$ cat src/rtl/dram_arbiter.sv
// Two-port round-robin arbiter sharing one 8-lane byte-wide DRAM interface.
// Latches one request per port, issues it, gathers lane completions and returns a single response beat.
module dram_arbiter #(
    parameter int unsigned LANES  = 8,
    parameter int unsigned ADDR_W = 64
) (
    input  logic                               clk,
    input  logic                               reset,
    input  logic [LANES-1:0]                   p0_en,
    input  logic                               p0_rdwr,
    input  logic [LANES-1:0][ADDR_W-1:0]       p0_addr,
    input  logic [LANES-1:0][7:0]              p0_wdata,
    input  logic [LANES-1:0]                   p1_en,
    input  logic                               p1_rdwr,
    input  logic [LANES-1:0][ADDR_W-1:0]       p1_addr,
    input  logic [LANES-1:0][7:0]              p1_wdata,
    output logic [LANES-1:0]                   p0_valid,
    output logic [LANES-1:0][7:0]              p0_data,
    output logic                               p0_overrun,
    output logic [LANES-1:0]                   p1_valid,
    output logic [LANES-1:0][7:0]              p1_data,
    output logic                               p1_overrun,
    output logic [LANES-1:0]                   dram_en,
    output logic                               dram_rdwr,
    output logic [LANES-1:0][ADDR_W-1:0]       dram_addr,
    output logic [LANES-1:0][7:0]              dram_wdata,
    input  logic [LANES-1:0]                   dram_valid,
    input  logic [LANES-1:0][7:0]              dram_data
);
    localparam int unsigned NPORTS = 2;

    typedef enum logic [1:0] {IDLE, ISSUE, WAIT, RESP} state_t;

    state_t                                      state;
    logic [NPORTS-1:0]                           pend;
    logic [NPORTS-1:0]                           overrun;
    logic [NPORTS-1:0][LANES-1:0]                pmask;
    logic [NPORTS-1:0]                           prdwr;
    logic [NPORTS-1:0][LANES-1:0][ADDR_W-1:0]    paddr;
    logic [NPORTS-1:0][LANES-1:0][7:0]           pwdata;
    logic [NPORTS-1:0][LANES-1:0]                resp_valid;
    logic [NPORTS-1:0][LANES-1:0][7:0]           resp_data;

    logic [NPORTS-1:0][LANES-1:0]                req_en;
    logic [NPORTS-1:0]                           req_rdwr;
    logic [NPORTS-1:0][LANES-1:0][ADDR_W-1:0]    req_addr;
    logic [NPORTS-1:0][LANES-1:0][7:0]           req_wdata;

    logic                                        owner;
    logic                                        rr;
    logic                                        grant;
    logic [LANES-1:0]                            done;
    logic [LANES-1:0]                            hit;
    logic [LANES-1:0][7:0]                       cap;

    assign req_en    = {p1_en, p0_en};
    assign req_rdwr  = {p1_rdwr, p0_rdwr};
    assign req_addr  = {p1_addr, p0_addr};
    assign req_wdata = {p1_wdata, p0_wdata};

    assign p0_valid   = resp_valid[0];
    assign p1_valid   = resp_valid[1];
    assign p0_data    = resp_data[0];
    assign p1_data    = resp_data[1];
    assign p0_overrun = overrun[0];
    assign p1_overrun = overrun[1];

    // Grant selection and masked completion lanes for the current owner
    always_comb begin
        grant = pend[1];
        if (pend == 2'b11) begin
            grant = rr;
        end
        hit = dram_valid & pmask[owner];
    end

    always_ff @(posedge clk) begin
        if (reset) begin
            state      <= IDLE;
            pend       <= '0;
            overrun    <= '0;
            pmask      <= '0;
            prdwr      <= '0;
            paddr      <= '0;
            pwdata     <= '0;
            resp_valid <= '0;
            resp_data  <= '0;
            owner      <= 1'b0;
            rr         <= 1'b0;
            done       <= '0;
            cap        <= '0;
            dram_en    <= '0;
            dram_rdwr  <= 1'b1;
            dram_addr  <= '0;
            dram_wdata <= '0;
        end else begin
            // Pending buffers: accept when empty, otherwise drop and flag
            for (int p = 0; p < NPORTS; p++) begin
                if (req_en[p] != '0) begin
                    if (!pend[p]) begin
                        pend[p]   <= 1'b1;
                        pmask[p]  <= req_en[p];
                        prdwr[p]  <= req_rdwr[p];
                        paddr[p]  <= req_addr[p];
                        pwdata[p] <= req_wdata[p];
                    end else begin
                        overrun[p] <= 1'b1;
                    end
                end
            end

            case (state)
                IDLE: begin
                    if (pend != '0) begin
                        owner      <= grant;
                        dram_en    <= pmask[grant];
                        dram_rdwr  <= prdwr[grant];
                        dram_addr  <= paddr[grant];
                        dram_wdata <= pwdata[grant];
                        state      <= ISSUE;
                    end
                end
                ISSUE: begin
                    dram_en <= '0;
                    done    <= '0;
                    state   <= WAIT;
                end
                WAIT: begin
                    for (int i = 0; i < LANES; i++) begin
                        if (hit[i]) begin
                            cap[i] <= dram_data[i];
                        end
                    end
                    done <= done | hit;
                    // Final lane may land this cycle, so merge it straight into the response
                    if ((done | hit) == pmask[owner]) begin
                        pend[owner]       <= 1'b0;
                        resp_valid[owner] <= pmask[owner];
                        for (int i = 0; i < LANES; i++) begin
                            if (pmask[owner][i]) begin
                                resp_data[owner][i] <= hit[i] ? dram_data[i] : cap[i];
                            end
                        end
                        state <= RESP;
                    end
                end
                RESP: begin
                    resp_valid[owner] <= '0;
                    rr                <= ~owner;
                    state             <= IDLE;
                end
                default: state <= IDLE;
            endcase
        end
    end
endmodule

$ cat config.mk
export PLATFORM = asap7
export DESIGN_NAME = dram_arbiter
export DESIGN_NICKNAME = d
export VERILOG_FILES = /design/src/rtl/dram_arbiter.sv
export SDC_FILE = /design/constraint.sdc
export NUM_CORES = 2
export LEC_CHECK = 0
export ABC_AREA = 1
export ABC_CLOCK_PERIOD_IN_PS = 560
export BUFFER_PORTS_ARGS = -buffer_cell BUFx3_ASAP7_75t_R
export CORE_AREA = 0.8 0.8 67.1 67.3
export CORNER = BC
export CTS_CLUSTER_DIAMETER = 5
export DETAILED_ROUTE_END_ITERATION = 12
export DIE_AREA = 0 0 67.9 68.1
export GPL_TIMING_DRIVEN = 0
export HOLD_SLACK_MARGIN = 3.0
export PLACE_DENSITY = 0.55
export SYNTH_ARGS = -nofsm -noshare
export SYNTH_HDL_FRONTEND = slang
export SYNTH_SLANG_ARGS = --single-unit
$ cat constraint.sdc
# times in ps, capacitances in fF
create_clock -name clk -period 560 [get_ports clk]
set_clock_uncertainty 10 [all_clocks]
set_input_delay 112 -clock clk [delete_from_list [all_inputs] [get_ports clk]]
set_output_delay 112 -clock clk [all_outputs]
set_load 1 [all_outputs]
==> summary.md <==
| Metric | Value |
|---|---|
| Status | finished, final reports clean |
| Seq cells post-synth | around 2,000 |
| Logic pwr share | 18.2% |
| Core outline area | between 4000 and 5000 um2 |
| Root buf cell | BUFx16f |
| Top Metal Used | M7 |
| RR Startpoint | pend[0] |
| Count of final hold-check violations | 0 |
| Vias in the first global route | between 90,000 and 100k |
| WP data arrival | roughly 500 ps |
| Post-DP HPWL | 44,480 um |
| Crit share post-route | between 70% and 80% |
| Die span in y | ~70 um |
| Max-cap viol count | 0 |
| Worst setup path endpoint | dram_wdata[24] |
| Final min period | about 420 ps |
| Largest net degree at the start of global routing | 14 |
| Reg2reg end | dram_wdata[24] |
| Clk buf depth | 4 |
| Initial Util | 27.68% |
| CP max stage cell | INVx1 |
| VDD IR max | between 0.005 and 0.006 V |
| CP peak stage delay | roughly 80 ps |
| I/O Buffers | 1,973 |
| DR WL/cell | ~3.8 um |
| TritonCTS Buffers | around 340 |
| Post-DRT Antenna Nets | 0 |
| P_int | between 15 and 20 mW |
| Syn avg cell area | roughly 0.14 um2 |
| Die area | ~4600 um2 |
| Antenna Cells | 0 |
| Drt pass-1 iters | 4 |
| F_max | ~2.4 GHz |
| Final GP Congestion | roughly 0.65 |
| Synthesized area | between 1000 and 1500 um2 |
| Most used cell, CP | BUFx2 |
| Hold Crit Class | input port to flop |
| Post-CTS Setup Bufs | 0 |
| Crit path kind | flop to flop |
| Via count | 110,400 |
| Iter 0 DRT Violations | about 1,600 |
| Critical Path Source | pend[0] |
| Total power | around 24 mW |
| Die Width | around 68 um |
| Synth warn | 1 |
| WL M2 | 18,330 um |
| First-pass GRT wire length | roughly 73,000 um |
| Vias per cell | 7.684 |
| Final Max Tran Viols | 0 |
| Fin nets | 14,590 |
| Synth unique cells | 31 |
| Switching power share of the total | about 25% |
| Pleak | 1115 nW |
| Switching pwr | about 6 mW |
| Top cells by area, synth | DFFHQNx1 47%, OA21x2 14%, AOI21x1 12% |
| Seq. cell area | 577.1 um2 |
| Clk Latency, worst-skew pair | approximately 110 ps |
| H-tree lvl count | 5 |
| Setup-failing EPs final | 0 |
| Power per cell area | 13,340 nW/um2 |
| Reg power frac | 27.1% |
| WP data required | roughly 640 ps |
| Fillers | 20,220 |
| Area delta synth->final | 47.46% |
| Routed WL | approximately 54,000 um |
| Sequential area share after synthesis | between 40% and 50% |
| CTS Sinks | between 1,500 and 2,000 |
| Main synth FF type | DFFHQNx1 |
| CP endpoint kind | flop |
| Unrepaired setup endpoints after global routing | no |
| IO Count | between 1,500 and 2,000 |
| Hold Slack | around 12 ps |
| Worst-Margin Slew | roughly 170 ps |
| Count leader, synth | DFFHQNx1 |
| Flop2flop setup slack | ~140 ps |
| Synth area leader | DFFHQNx1 |
| GRT overflow | 0 |
| CP Max Fanout | 10 |
| Cell Rows | ~250 |
| Syn_nets | 9,775 |
| Area share of the largest cell type after synthesis | approximately 47% |
| DRC Markers | 0 |
| R2R cell count | 8 |
| Synth top cells by count | 1,979 x DFFHQNx1, 1,703 x OA21x2, 1,246 x AOI21x1 |
| Synthesized instance count | 8,531 |
| CTS tree | built |
| Relative slew slack | between 40% and 50% |
| Aggregate global-route resource usage | 13.61% |
| M4 WL | slightly below 8000 um |
| Post-synth ARST share | 0% |
| Clk pwr share | ~55% |
| Share of cells above drive strength 1 | between 60% and 70% |
| M3 WL post-DR | ~25,000 um |
| Critical-path cell list | INVx1 > AO21x1 > BUFx2 > INVx1 > BUFx2 > BUFx2 > OAI21x1 > OA211x2 |
| Multi-input logic area | 546.2 um2 |
| Worst setup SP type | flop |
| Clock Pin Slew Worst Setup and Hold Paths | slightly below 10 ps |
| Total negative slack | 0 ps |
==> logic make-up (layout without fill, tap and decap cells) <==
logic type / after synthesis / in the layout / synth area share, %
AO/OA/AOI/OAI: 4470 / 4470 / 40.49
buffers and inverters: 1577 / 6673 / 7.790
flip-flops: 1979 / 1979 / 47.37
AND/OR/NAND/NOR: 505 / 505 / 4.344
==> worst min-delay path by stage <==
stage / startpoint / endpoint / slack (ps) / depth (start not counted)
2_1_floorplan: paddr[39] / paddr[39] / 28 / 1
3_3_place_gp: paddr[126] / paddr[126] / 28 / 1
3_5_place_dp: paddr[23] / paddr[23] / 29 / 1
4_1_cts: p1_wdata[15] / pwdata[79] / -13 / 2
5_1_grt: p0_addr[419] / paddr[419] / 3 / 2
6_report: p1_addr[252] / paddr[764] / 12 / 2
==> final cells by class <==
cell class / instances / share of cell area [%]
flip-flops and latches: 1979 / 32.13
multi-input cells: 4975 / 30.41
well taps: 740 / 1.201
inverters: 780 / 1.903
plain buffers: 797 / 3.380
repair buffers: 4469 / 19.74
clock inverters: 111 / 1.272
clock buffers: 516 / 9.973
==> layer usage <==
layer	track usage, %	up-vias
M7	0	-
M6	0.03324	6
M5	4.980	24
M4	7.622	1829
M3	26.68	8417
M2	27.60	60960
M1	-	39160
==> registers in the layout, indices dropped and copies added, names as in the netlist, 16 cells and up <==
| name | cells |
|---|---|
| pmask | 16 |
| dram_wdata | 64 |
| dram_addr | 512 |
| paddr | 1024 |
| p0_data | 64 |
| p1_data | 64 |
| pwdata | 128 |
| cap | 64 |
==> per-stage QoR <==
step / area, um2 / worst slack [ps] / instances / utilization (%)
floorplan: 1218 / 240.0 / 8531 / -
global placement: 1412 / 62.22 / 11240 / 32.09
detailed placement: 1412 / 62.14 / 11240 / 32.09
CTS: 1788 / 104.3 / 14250 / 40.62
global route: 1796 / 101.4 / 14370 / 40.82
finish: 1796 / 143.7 / 14370 / 40.82
==> cells in the final DEF (no fill, tap or decap), types with 8 or more instances in the layout <==
cell	netlist	final
AND2x2	97	97
AO21x1	117	117
AO22x1	8	8
AO32x1	8	8
AOI21x1	1246	1246
BUFx12	0	59
BUFx12f	9	9
BUFx16f	0	33
BUFx2	745	3282
BUFx24	0	334
BUFx3	30	2003
BUFx4	11	11
BUFx4f	0	49
CKINVDCx16	0	8
CKINVDCx20	0	9
CKINVDCx5p33	0	12
DFFHQNx1	1979	1979
INVx1	776	776
INVx3	1	37
INVx5	0	21
INVx6	0	11
NAND2x1	164	164
NAND2x2	8	8
NAND3x1	72	72
NAND3x2	10	10
NOR2x1	131	131
NOR2x2	10	10
OA211x2	648	648
OA21x2	1703	1703
OAI21x1	738	738
==> power groups by stage <==
stage / Clock, mW / Sequential [mW] / Combinational, mW
final: 13.1 / 6.49 / 4.36
after global routing: 13.4 / 6.51 / 4.53
after CTS: 13.1 / 6.49 / 4.33
after detailed placement: 0 / 6.62 / 3.90
after floorplan: 0 / 6.57 / 2.61
after global placement: 0 / 6.61 / 3.88
==> repair_timing <==
action                     CTS  global route
resized for setup            0             0
hold buffers              2375           121
hold endpoints to repair  1347           121
==> critical path, delay by kind of cell (launching register included) <==
family / cells / cell delay [ps]
AOI/OAI and AO/OA: 3 / 65
buffers and inverters: 5 / 229
DFF: 1 / 51
(Power assumes the default switching activity.)
